`config.mk`:
```
export PLATFORM = ihp-sg13g2
export DESIGN_NAME = pipe_if_stage
export DESIGN_NICKNAME = d
export VERILOG_FILES = /design/src/rtl/pipe_if_stage_pkg.sv /design/src/rtl/pipe_if_stage_inst_buffer.sv /design/src/rtl/pipe_if_stage.sv
export SDC_FILE = /design/constraint.sdc
export NUM_CORES = 1
export LEC_CHECK = 0
export ABC_AREA = 1
export BUFFER_PORTS_ARGS = -buffer_cell sg13g2_buf_2
export CAP_MARGIN = 20
export CORE_ASPECT_RATIO = 1.25
export CORE_UTILIZATION = 30
export DETAILED_ROUTE_END_ITERATION = 7
export GPL_ROUTABILITY_DRIVEN = 0
export PLACE_DENSITY = 0.51
export SLEW_MARGIN = 40
export SYNTH_ARGS = -nofsm -noshare
export SYNTH_HDL_FRONTEND = slang
export SYNTH_SLANG_ARGS = --single-unit
```
`constraint.sdc`:
```
create_clock -name clk -period 7.05 [get_ports clk]
set_input_delay 2.115 -clock clk [delete_from_list [all_inputs] [get_ports clk]]
set_output_delay 2.115 -clock clk [all_outputs]
set_load 0.03 [all_outputs]
```
`src/rtl/pipe_if_stage_pkg.sv`:
```
// Shared definitions for the instruction-fetch stage: next-PC select
// encodings, reset/bubble constants and the per-cycle update classes.
package pipe_if_stage_pkg;

  // Next-PC select driven by the ID stage
  localparam logic [1:0] PCS_SEQ = 2'b00;  // pc + 4
  localparam logic [1:0] PCS_BR  = 2'b01;  // branch target (bpc)
  localparam logic [1:0] PCS_JR  = 2'b10;  // register target (rpc)
  localparam logic [1:0] PCS_J   = 2'b11;  // jump target (jpc)

  localparam logic [31:0] RESET_PC = 32'h0000_0000;
  localparam logic [31:0] NOP_INST = 32'h0000_0000;  // sll $0,$0,0

  // What the stage does this cycle; the four cases are mutually exclusive
  typedef enum logic [1:0] {
    UPD_ADVANCE,  // instruction delivered and accepted: move to npc
    UPD_STALL,    // instruction available but ID stalled: park it in buffer
    UPD_DEFER,    // miss while a redirect arrives: remember the target
    UPD_HOLD      // miss with nothing to record: keep everything
  } upd_e;

  function automatic logic [31:0] word_align(input logic [31:0] a);
    return {a[31:2], 2'b00};
  endfunction

endpackage

```
`src/rtl/pipe_if_stage_inst_buffer.sv`:
```
// One-entry instruction buffer. Holds a fetched word across a load-use
// stall so the memory is never asked for the same word twice.
module if_inst_buffer (
  input  logic        clk,
  input  logic        clrn,
  input  logic        capture,
  input  logic        clear,
  input  logic [31:0] din,
  output logic        buf_valid,
  output logic [31:0] buf_inst
);

  logic        buf_valid_q, buf_valid_d;
  logic [31:0] buf_inst_q,  buf_inst_d;

  // Capture wins over clear; the two are never requested together anyway
  always_comb begin
    buf_valid_d = buf_valid_q;
    buf_inst_d  = buf_inst_q;
    if (capture) begin
      buf_valid_d = 1'b1;
      buf_inst_d  = din;
    end else if (clear) begin
      buf_valid_d = 1'b0;
    end
  end

  // Buffer state register
  always_ff @(posedge clk or negedge clrn) begin
    if (!clrn) begin
      buf_valid_q <= 1'b0;
      buf_inst_q  <= 32'h0;
    end else begin
      buf_valid_q <= buf_valid_d;
      buf_inst_q  <= buf_inst_d;
    end
  end

  assign buf_valid = buf_valid_q;
  assign buf_inst  = buf_inst_q;

endmodule

```
`src/rtl/pipe_if_stage.sv`:
```
// Instruction-fetch stage: PC register, deferred-redirect latch, next-PC
// mux and the req/ack fetch interface. A NOP bubble is presented whenever
// no instruction word is available this cycle.
module pipe_if_stage #(
  parameter logic [31:0] RESET_PC = pipe_if_stage_pkg::RESET_PC,
  parameter logic [31:0] NOP_INST = pipe_if_stage_pkg::NOP_INST
) (
  input  logic        clk,
  input  logic        clrn,
  input  logic [1:0]  pcsource,
  input  logic [31:0] bpc,
  input  logic [31:0] rpc,
  input  logic [31:0] jpc,
  input  logic        wpcir,
  output logic        imem_req,
  output logic [31:0] imem_addr,
  input  logic        imem_ack,
  input  logic [31:0] imem_rdata,
  output logic [31:0] if_pc4,
  output logic [31:0] if_inst,
  output logic        if_bubble
);
  import pipe_if_stage_pkg::*;

  logic [31:0] pc_q, pc_d;
  logic        pend_valid_q, pend_valid_d;
  logic [31:0] pend_target_q, pend_target_d;

  logic        buf_valid;
  logic [31:0] buf_inst;
  logic        buf_capture, buf_clear;

  logic        fetch_ok;
  logic [31:0] cur_inst;
  logic [31:0] pc_plus4;
  logic        redirect;
  logic [31:0] target;
  logic [31:0] npc;
  upd_e        upd;

  if_inst_buffer u_buf (
    .clk       (clk),
    .clrn      (clrn),
    .capture   (buf_capture),
    .clear     (buf_clear),
    .din       (cur_inst),
    .buf_valid (buf_valid),
    .buf_inst  (buf_inst)
  );

  // Instruction availability and the word presented to IF/ID. An ack that
  // arrives while the buffer is full is a protocol error and is masked by
  // preferring the buffered word.
  always_comb begin
    fetch_ok = buf_valid | imem_ack;
    cur_inst = buf_valid ? buf_inst : imem_rdata;
    pc_plus4 = pc_q + 32'd4;
  end

  // Redirect decode and next-PC priority: an already captured target beats
  // anything new, so the first redirect seen during a miss wins.
  always_comb begin
    redirect = 1'b0;
    target   = 32'h0;
    unique case (pcsource)
      PCS_SEQ: begin redirect = 1'b0; target = 32'h0; end
      PCS_BR:  begin redirect = 1'b1; target = bpc;   end
      PCS_JR:  begin redirect = 1'b1; target = rpc;   end
      PCS_J:   begin redirect = 1'b1; target = jpc;   end
    endcase
    if (pend_valid_q)  npc = pend_target_q;
    else if (redirect) npc = target;
    else               npc = pc_plus4;
    npc = word_align(npc);
  end

  // Classify the cycle; pcsource only counts when ID lets the PC advance
  always_comb begin
    if (fetch_ok && wpcir)                          upd = UPD_ADVANCE;
    else if (fetch_ok)                              upd = UPD_STALL;
    else if (wpcir && redirect && !pend_valid_q)    upd = UPD_DEFER;
    else                                            upd = UPD_HOLD;
  end

  // Next-state for PC, redirect latch and buffer controls
  always_comb begin
    pc_d          = pc_q;
    pend_valid_d  = pend_valid_q;
    pend_target_d = pend_target_q;
    buf_capture   = 1'b0;
    buf_clear     = 1'b0;
    unique case (upd)
      UPD_ADVANCE: begin
        pc_d         = npc;
        pend_valid_d = 1'b0;
        buf_clear    = 1'b1;
      end
      UPD_STALL: begin
        // Re-captures the same word when already buffered; harmless
        buf_capture = 1'b1;
      end
      UPD_DEFER: begin
        // Delay-slot fetch keeps going at pc; target is used once it lands
        pend_valid_d  = 1'b1;
        pend_target_d = target;
      end
      UPD_HOLD: begin
        pc_d = pc_q;
      end
    endcase
  end

  // PC and deferred-redirect registers
  always_ff @(posedge clk or negedge clrn) begin
    if (!clrn) begin
      pc_q          <= RESET_PC;
      pend_valid_q  <= 1'b0;
      pend_target_q <= 32'h0;
    end else begin
      pc_q          <= pc_d;
      pend_valid_q  <= pend_valid_d;
      pend_target_q <= pend_target_d;
    end
  end

  assign imem_req  = !buf_valid;
  assign imem_addr = word_align(pc_q);
  assign if_pc4    = pc_plus4;
  assign if_inst   = fetch_ok ? cur_inst : NOP_INST;
  assign if_bubble = !fetch_ok;

endmodule

```
`ihp-sg13g2_excerpts/config.mk`:
```
# From ihp-sg13g2/config.mk (excerpt)
# The design's config.mk overrides what is set with ?=.
export DONT_USE_CELLS += \
sg13g2_lgcp_1 \
sg13g2_sighold \
sg13g2_slgcp_1 \
sg13g2_dfrbp_2
export IO_PLACER_V ?= Metal2
export IO_PLACER_H ?= Metal3
export MIN_ROUTING_LAYER    ?= Metal2
export MAX_ROUTING_LAYER    ?= Metal5
```
`ihp-sg13g2_excerpts/tech.lef`:
```
# From ihp-sg13g2/lef/sg13g2_tech.lef (excerpt)
LAYER Metal2
  TYPE ROUTING ;
  DIRECTION VERTICAL ;
  PITCH 0.48 ;
  WIDTH 0.20 ;
END Metal2
LAYER Metal3
  TYPE ROUTING ;
  DIRECTION HORIZONTAL ;
  PITCH 0.42 ;
  WIDTH 0.20 ;
END Metal3
LAYER Metal4
  TYPE ROUTING ;
  DIRECTION VERTICAL ;
  PITCH 0.48 ;
  WIDTH 0.20 ;
END Metal4
LAYER Metal5
  TYPE ROUTING ;
  DIRECTION HORIZONTAL ;
  PITCH 0.42 ;
  WIDTH 0.20 ;
END Metal5
# From ihp-sg13g2/lef/sg13g2_stdcell.lef (excerpt)
SITE CoreSite
  CLASS CORE ;
  SIZE 0.48 BY 3.78 ;
END CoreSite
```
`ihp-sg13g2_excerpts/setRC.tcl`:
```
# From ihp-sg13g2/setRC.tcl (excerpt)
# kohm/um and pF/um, for estimates until the routed wires are extracted.
set_layer_rc -layer Metal2 -resistance 2.53519E-03 -capacitance 1.69121E-04
set_layer_rc -layer Metal3 -resistance 1.54329E-03 -capacitance 1.82832E-04
set_layer_rc -layer Metal4 -resistance 6.31424E-04 -capacitance 1.66454E-04
set_layer_rc -layer Metal5 -resistance 6.84051E-04 -capacitance 8.57431E-05
set_wire_rc -signal -resistance 2.07259E-03 -capacitance 1.73072E-04
set_wire_rc -clock -resistance 2.48603E-03 -capacitance 1.44812E-04
```
`ihp-sg13g2_excerpts/cells.lib`:
```
/* An excerpt, not the whole library; the values are those that the flow read. Cells: for some kinds
   of gate, the type with the most total area after synthesis. It also covers part of the worst
   setup path after layout. Delay tables are given for some arcs of that path. Other cells,
   attributes and tables are omitted. */
/* ihp-sg13g2/lib/sg13g2_stdcell_typ_1p20V_25C.lib */
library (sg13g2_stdcell_typ_1p20V_25C) {
  delay_model : table_lookup;
  capacitive_load_unit (1,pf);
  leakage_power_unit : "1pW";
  time_unit : "1ns";
  voltage_unit : "1V";
  input_threshold_pct_fall : 50;
  input_threshold_pct_rise : 50;
  nom_temperature : 25;
  nom_voltage : 1.2;
  output_threshold_pct_fall : 50;
  output_threshold_pct_rise : 50;
  slew_lower_threshold_pct_fall : 20;
  slew_lower_threshold_pct_rise : 20;
  slew_upper_threshold_pct_fall : 80;
  slew_upper_threshold_pct_rise : 80;
  operating_conditions (sg13g2_stdcell_typ_1p20V_25C) {
    process : 1;
    temperature : 25;
    voltage : 1.2;
  }
  lu_table_template (TIMING_DELAY_7x7ds1) {
    variable_1 : input_net_transition;
    variable_2 : total_output_net_capacitance;
  }
  cell (sg13g2_buf_2) {
    area : 9.072;
    pin (X) {
      direction : "output";
      function : "A";
      timing () {
        related_pin : "A";
        timing_sense : positive_unate;
        timing_type : combinational;
        cell_fall (TIMING_DELAY_7x7ds1) {
          index_1 ("0.0186, 0.0966, 0.174, 0.3294, 0.6408, 1.263, 2.5074");
          index_2 ("0.001, 0.0468, 0.078, 0.1296, 0.216, 0.36, 0.6");
          values ( \
            "0.0610477, 0.122568, 0.157706, 0.215185, 0.311077, 0.470558, 0.736255", \
            "0.0973287, 0.160149, 0.195372, 0.252816, 0.348678, 0.508213, 0.773823", \
            "0.121182, 0.185907, 0.221283, 0.278717, 0.374545, 0.533945, 0.799671", \
            "0.154834, 0.224317, 0.259635, 0.317004, 0.4127, 0.572011, 0.837483", \
            "0.200369, 0.278554, 0.314848, 0.371552, 0.466412, 0.625818, 0.890958", \
            "0.25536, 0.348347, 0.386094, 0.442896, 0.537948, 0.696205, 0.961124", \
            "0.323575, 0.436744, 0.478766, 0.539276, 0.635419, 0.794093, 1.05872" \
          );
        }
      }
    }
    pin (A) {
      direction : "input";
      capacitance : 0.00261926;
    }
  }
  cell (sg13g2_dfrbpq_1) {
    area : 48.9888;
    cell_leakage_power : 510.516;
    pin (Q) {
      direction : "output";
      function : "IQ";
      timing () {
        related_pin : "CLK";
        timing_sense : non_unate;
        timing_type : rising_edge;
        cell_rise (TIMING_DELAY_7x7ds1) {
          index_1 ("0.0186, 0.0966, 0.174, 0.3294, 0.6408, 1.263, 2.5074");
          index_2 ("0.001, 0.0234, 0.039, 0.0648, 0.108, 0.18, 0.3");
          values ( \
            "0.156312, 0.221556, 0.264872, 0.336742, 0.456284, 0.655461, 0.98727", \
            "0.193883, 0.259702, 0.303134, 0.374646, 0.494267, 0.693571, 1.02603", \
            "0.219552, 0.28525, 0.328671, 0.400172, 0.519756, 0.718981, 1.05283", \
            "0.258003, 0.323679, 0.367198, 0.438686, 0.558207, 0.75734, 1.0894", \
            "0.313349, 0.378983, 0.422406, 0.494019, 0.613563, 0.812697, 1.14462", \
            "0.389671, 0.455303, 0.498808, 0.570266, 0.689911, 0.889149, 1.22102", \
            "0.492522, 0.55849, 0.601935, 0.673454, 0.793027, 0.992345, 1.32417" \
          );
        }
      }
    }
    pin (CLK) {
      direction : "input";
      capacitance : 0.00276968;
    }
    pin (D) {
      direction : "input";
      capacitance : 0.00141962;
    }
    pin (RESET_B) {
      direction : "input";
      capacitance : 0.00508666;
    }
    ff (IQ,IQN) {
      clear : "RESET_B'";
      clocked_on : "CLK";
      next_state : "D";
    }
  }
  cell (sg13g2_nand2_1) {
    area : 7.2576;
    cell_leakage_power : 81.2456;
    pin (Y) {
      direction : "output";
      function : "!(A*B)";
    }
    pin (A) {
      direction : "input";
      capacitance : 0.00288593;
    }
    pin (B) {
      direction : "input";
      capacitance : 0.00297812;
    }
  }
  cell (sg13g2_nand4_1) {
    area : 10.8864;
    pin (Y) {
      direction : "output";
      function : "!(A*B*C*D)";
      timing () {
        related_pin : "A";
        timing_sense : negative_unate;
        timing_type : combinational;
        cell_fall (TIMING_DELAY_7x7ds1) {
          index_1 ("0.0186, 0.0966, 0.174, 0.3294, 0.6408, 1.263, 2.5074");
          index_2 ("0.001, 0.0234, 0.039, 0.0648, 0.108, 0.18, 0.3");
          values ( \
            "0.0571422, 0.23621, 0.358715, 0.560983, 0.899797, 1.46363, 2.40448", \
            "0.0832838, 0.269501, 0.392465, 0.595222, 0.934148, 1.49842, 2.43911", \
            "0.101703, 0.302745, 0.426483, 0.629321, 0.968394, 1.53301, 2.47339", \
            "0.128065, 0.362824, 0.492718, 0.69756, 1.03638, 1.60097, 2.54196", \
            "0.166688, 0.458366, 0.607765, 0.829731, 1.17673, 1.74079, 2.68016", \
            "0.222943, 0.598115, 0.783269, 1.04512, 1.43144, 2.02012, 2.9652", \
            "0.306275, 0.798252, 1.03454, 1.36326, 1.83016, 2.50546, 3.51282" \
          );
        }
      }
    }
    pin (A) {
      direction : "input";
      capacitance : 0.00287103;
    }
    pin (B) {
      direction : "input";
      capacitance : 0.00301034;
    }
    pin (C) {
      direction : "input";
      capacitance : 0.00302907;
    }
    pin (D) {
      direction : "input";
      capacitance : 0.00299934;
    }
  }
  cell (sg13g2_nor2_1) {
    area : 7.2576;
    cell_leakage_power : 82.9235;
    pin (Y) {
      direction : "output";
      function : "!(A+B)";
    }
    pin (A) {
      direction : "input";
      capacitance : 0.00304068;
    }
    pin (B) {
      direction : "input";
      capacitance : 0.00291906;
    }
  }
  cell (sg13g2_o21ai_1) {
    area : 9.072;
    cell_leakage_power : 126.64;
    pin (Y) {
      direction : "output";
      function : "!((A1+A2)*B1)";
    }
    pin (A1) {
      direction : "input";
      capacitance : 0.00337155;
    }
    pin (A2) {
      direction : "input";
      capacitance : 0.0033406;
    }
    pin (B1) {
      direction : "input";
      capacitance : 0.00320963;
    }
  }
}
```
Cells and area after synthesis, for the excerpt's cell types.
Cells by type: dfrbpq_1 (count 94, total area 4604.9 um2); o21ai_1 (count 94, total area 852.8 um2); nand2_1 (count 112, total area 812.9 um2); nor2_1 (count 86, total area 624.2 um2); nand4_1 (count 5, total area 54.4 um2); types not in the excerpt (22) (count 350, total area 3236.8 um2); all cells (count 741, total area 10185.9 um2).

Worst setup path after layout, arc by arc. Loads are pin plus wire capacitance. Wire resistance can move a delay away from a plain table lookup.

Kind: register to output. Clock arrival at the launching flip-flop: 0.2994 ns.

Arcs: dfrbpq_1 (pins CLK -> Q, edges rise -> rise, wire delay to the input 0.0000 ns, input slew 0.0287 ns, fanout 4, load 0.0186 pF, cell delay 0.2124 ns); nand2_2 (pins B -> Y, edges rise -> fall, wire delay to the input 0.0001 ns, input slew 0.0831 ns, fanout 4, load 0.0242 pF, cell delay 0.1092 ns); nor3_2 (pins C -> Y, edges fall -> rise, wire delay to the input 0.0003 ns, input slew 0.0906 ns, fanout 4, load 0.0192 pF, cell delay 0.1523 ns); nand4_1 (pins A -> Y, edges rise -> fall, wire delay to the input 0.0001 ns, input slew 0.1561 ns, fanout 3, load 0.0301 pF, cell delay 0.3472 ns); nor3_2 (pins C -> Y, edges fall -> rise, wire delay to the input 0.0011 ns, input slew 0.3538 ns, fanout 4, load 0.0247 pF, cell delay 0.2478 ns); nand4_1 (pins A -> Y, edges rise -> fall, wire delay to the input 0.0006 ns, input slew 0.2260 ns, fanout 3, load 0.0209 pF, cell delay 0.2991 ns); nor3_2 (pins C -> Y, edges fall -> rise, wire delay to the input 0.0004 ns, input slew 0.2787 ns, fanout 3, load 0.0173 pF, cell delay 0.1880 ns); nand3_1 (pins A -> Y, edges rise -> fall, wire delay to the input 0.0002 ns, input slew 0.1698 ns, fanout 3, load 0.0155 pF, cell delay 0.1920 ns); nor3_2 (pins C -> Y, edges fall -> rise, wire delay to the input 0.0001 ns, input slew 0.1661 ns, fanout 5, load 0.0311 pF, cell delay 0.2318 ns); nand3_1 (pins A -> Y, edges rise -> fall, wire delay to the input 0.0008 ns, input slew 0.2343 ns, fanout 3, load 0.0206 pF, cell delay 0.2526 ns); nor3_2 (pins C -> Y, edges fall -> rise, wire delay to the input 0.0003 ns, input slew 0.2220 ns, fanout 5, load 0.0306 pF, cell delay 0.2457 ns); nand3_1 (pins A -> Y, edges rise -> fall, wire delay to the input 0.0008 ns, input slew 0.2402 ns, fanout 3, load 0.0141 pF, cell delay 0.2016 ns); and2_1 (pins B -> X, edges fall -> fall, wire delay to the input 0.0001 ns, input slew 0.1679 ns, fanout 1, load 0.0038 pF, cell delay 0.1264 ns); buf_2 (pins A -> X, edges fall -> fall, wire delay to the input 0.0000 ns, input slew 0.0273 ns, fanout 1, load 0.0363 pF, cell delay 0.1120 ns).

Data arrival time: 3.2232 ns. Data required time: 4.9350 ns. Path slack: 1.7118 ns.

==> metrics.txt <==
outcome complete, but fails checks; failing checks max-fanout violations; critical path arrival 3.22 ns; pin count of the biggest net entering global routing 17; Remaining DRCs 0; H-tree depth 4; Multi-input gate area around 4800 um2; Seq cells post-synth 94; Die Ht around 240 um; GR Util All Layers 0.0734; crit path launch type flop; hold_buf cts 0; Hold Vio Cnt, Final 0; CP endpoint kind output pin; port buffer count approximately 220; proportion of layout cells with a drive suffix above 1 0.252; Cell Count, Final, Fillers Out just over 1000; Root Driver buf_8; critical path cell sequence nand2_2 -> nor3_2 -> nand4_1 -> nor3_2 -> nand4_1 -> nor3_2 -> nand3_1 -> nor3_2 -> nand3_1 -> nor3_2 -> nand3_1 -> and2_1 -> buf_2; Gates resized, CTS repair 0; area share of the largest cell type after synthesis 0.452; Nets ~1100; Starting DRT DRC Count 218; Post-CTS Setup Bufs 0; Crit-path slowest cell nand4_1; setup TNS 0 ns; clock-pin slew on the worst setup and hold paths ~0.030 ns; pwr/cell area between 100 and 150 nW/um2; Mapped Cells approximately 740; CP most frequent cell nor3_2; GRT overflow 0; Initial Util 0.304; Vias/cell ~5.5; Netlist Area Pre-Place between 10000 and 15000 um2; Core Area about 34000 um2; Ports approximately 230; top cell type by total area after synthesis dfrbpq_1; sequential share of the synthesized area 0.452; hpwl dp between 20000 and 25000 um; Worst-Skew Late Latency between 0.3 and 0.4 ns; Max Cap Viol 0; Post-Route WL around 27000 um; synthesized area per cell approximately 14 um2; Syn-to-layout area delta 28.5%; Site Rows 54; RSZ-0062 raised after global routing false; fin crit period about 5.3 ns; Syn. warnings 1; worst-margin pin slew between 0.3 and 0.4 ns; crit path max fanout 5; placed cell count 988; Worst VDD drop about 2.3 mV; Antenna Nets Post-Route 0; Yosys cell types 27; final instance area ~13000 um2; die area a little under 50000 um2; prevailing post-synth register cell dfrbpq_1; overall power about 1900 uW; WP data required 4.93 ns; via count 5555; Clock Sinks 94; DP Area approximately 12000 um2; Num CTS Buffers 17; CP max stage delay around 0.35 ns; fin crit share 0.757; Die Wd around 200 um; first drt pass iteration count 5; Max Clk Rate around 190 MHz; max-slew violations 0; diode count 0; clk buf depth 2; pins over their fanout limit 1; Synth area leaders dfrbpq_1 45%, o21ai_1 8.4%, nand2_1 8.0%; Setup CP Type flop to output pin; initial antenna violation count 0; FILL cells about 2200; first-pass GRT wire length 40100 um; Avg WL per Cell around 26 um; vias in the first global route slightly below 6000; FF+latch area ~4600 um2; P_leak ~1.3 uW; count of final setup violators 0; Tightest Hold Check Type flop to flop; clk_skew ~0.0080 ns; Max-Slew Margin vs Limit 0.856; CTS tree done; tap cells 0
stage by stage:
stage / util / setup WS [ns] / hold WS (ns)
after floorplan: - / 2.20 / 0.279
after global placement: 0.368 / 1.70 / 0.289
after detailed placement: 0.368 / 1.66 / 0.292
after CTS: 0.391 / 1.65 / 0.301
after global routing: 0.391 / 1.28 / 0.311
final: 0.391 / 1.71 / 0.298
worst max-delay path, delay by kind of cell, from the launching register on:
kind	cells	cell delay, ns
buf+inv	1	0.11
flops	1	0.21
simple gates	12	2.60
routing by layer:
layer / vias to the layer above / GRT usage / routed length, um
Metal1: 3018 / - / -
Metal2: 2499 / 0.166 / 13200
Metal3: 38 / 0.129 / 13200
Metal4: 0 / 0.00136 / 265
Metal5: - / 0 / 0
area by class of cell:
class,instances,share of cell area
Multi-Input combinational cell,527,0.364
Inverter,68,0.0291
Timing Repair Buffer,295,0.194
Clock buffer,17,0.0573
Sequential cell,94,0.352
Clock inverter,2,0.000832
Tie cell,4,0.00222
where the power goes:
part	switching, uW	total, uW	internal, uW
Clock	164	506	341
Combinational	279	446	167
Sequential	49.2	923	874
Total	492	1870	1380
flip-flops by register name (all words and copies together), names as in the netlist:
| register | flops |
|---|---|
| pc_q | 30 |
| pend_target_q | 30 |
| pend_valid_q | 1 |
| u_buf.buf_inst | 32 |
| u_buf.buf_valid | 1 |
cell usage after synthesis (3+ instances only):
library cell  number
a21oi_1           38
a221oi_1          25
a22oi_1            3
and2_1             3
buf_1             46
buf_4              3
dfrbpq_1          94
inv_1             66
nand2_1          112
nand2_2            8
nand2b_1          50
nand3_1           45
nand4_1            5
nor2_1            86
nor2b_1           25
nor3_2             5
o21ai_1           94
xnor2_1           20
kinds of logic after synthesis:
logic type | after synthesis | share of synthesized area
and+or+nand+nor | 342 | 0.276
AOI/OAI and AO/OA | 162 | 0.159
other | 1 | 0.000713
DFF | 94 | 0.452
muxes | 2 | 0.00356
xor gates and xnor gates | 21 | 0.0299
buffers and inverters | 119 | 0.0791
cells in the final DEF (no fill, tap or decap), drive strengths merged:
cell and count:
a21o 2, a21oi 38, a221oi 25, a22oi 3, and2 3, and3 1, buf 312, dfrbpq 94
inv 70, mux2 2, nand2 120, nand2b 50, nand3 45, nand4 5, nor2 87, nor2b 25
nor3 6, o21ai 94, tielo 4, xnor2 20, xor2 1
final timing paths:
path	startpoint	to	slack (ns)	cells past startpoint
worst max-delay path	pc_q[3]	if_pc4[30]	1.71	13
worst min-delay path	u_buf.buf_inst[19]	u_buf.buf_inst[19]	0.30	2
worst max register to register	pc_q[3]	pc_q[31]	3.99	17
worst min register to register	u_buf.buf_inst[19]	u_buf.buf_inst[19]	0.30	2
max in group asynchronous	clrn	pc_q[3]	3.89	6
min in group asynchronous	clrn	pc_q[17]	2.04	1
(Power assumes the default switching activity.)
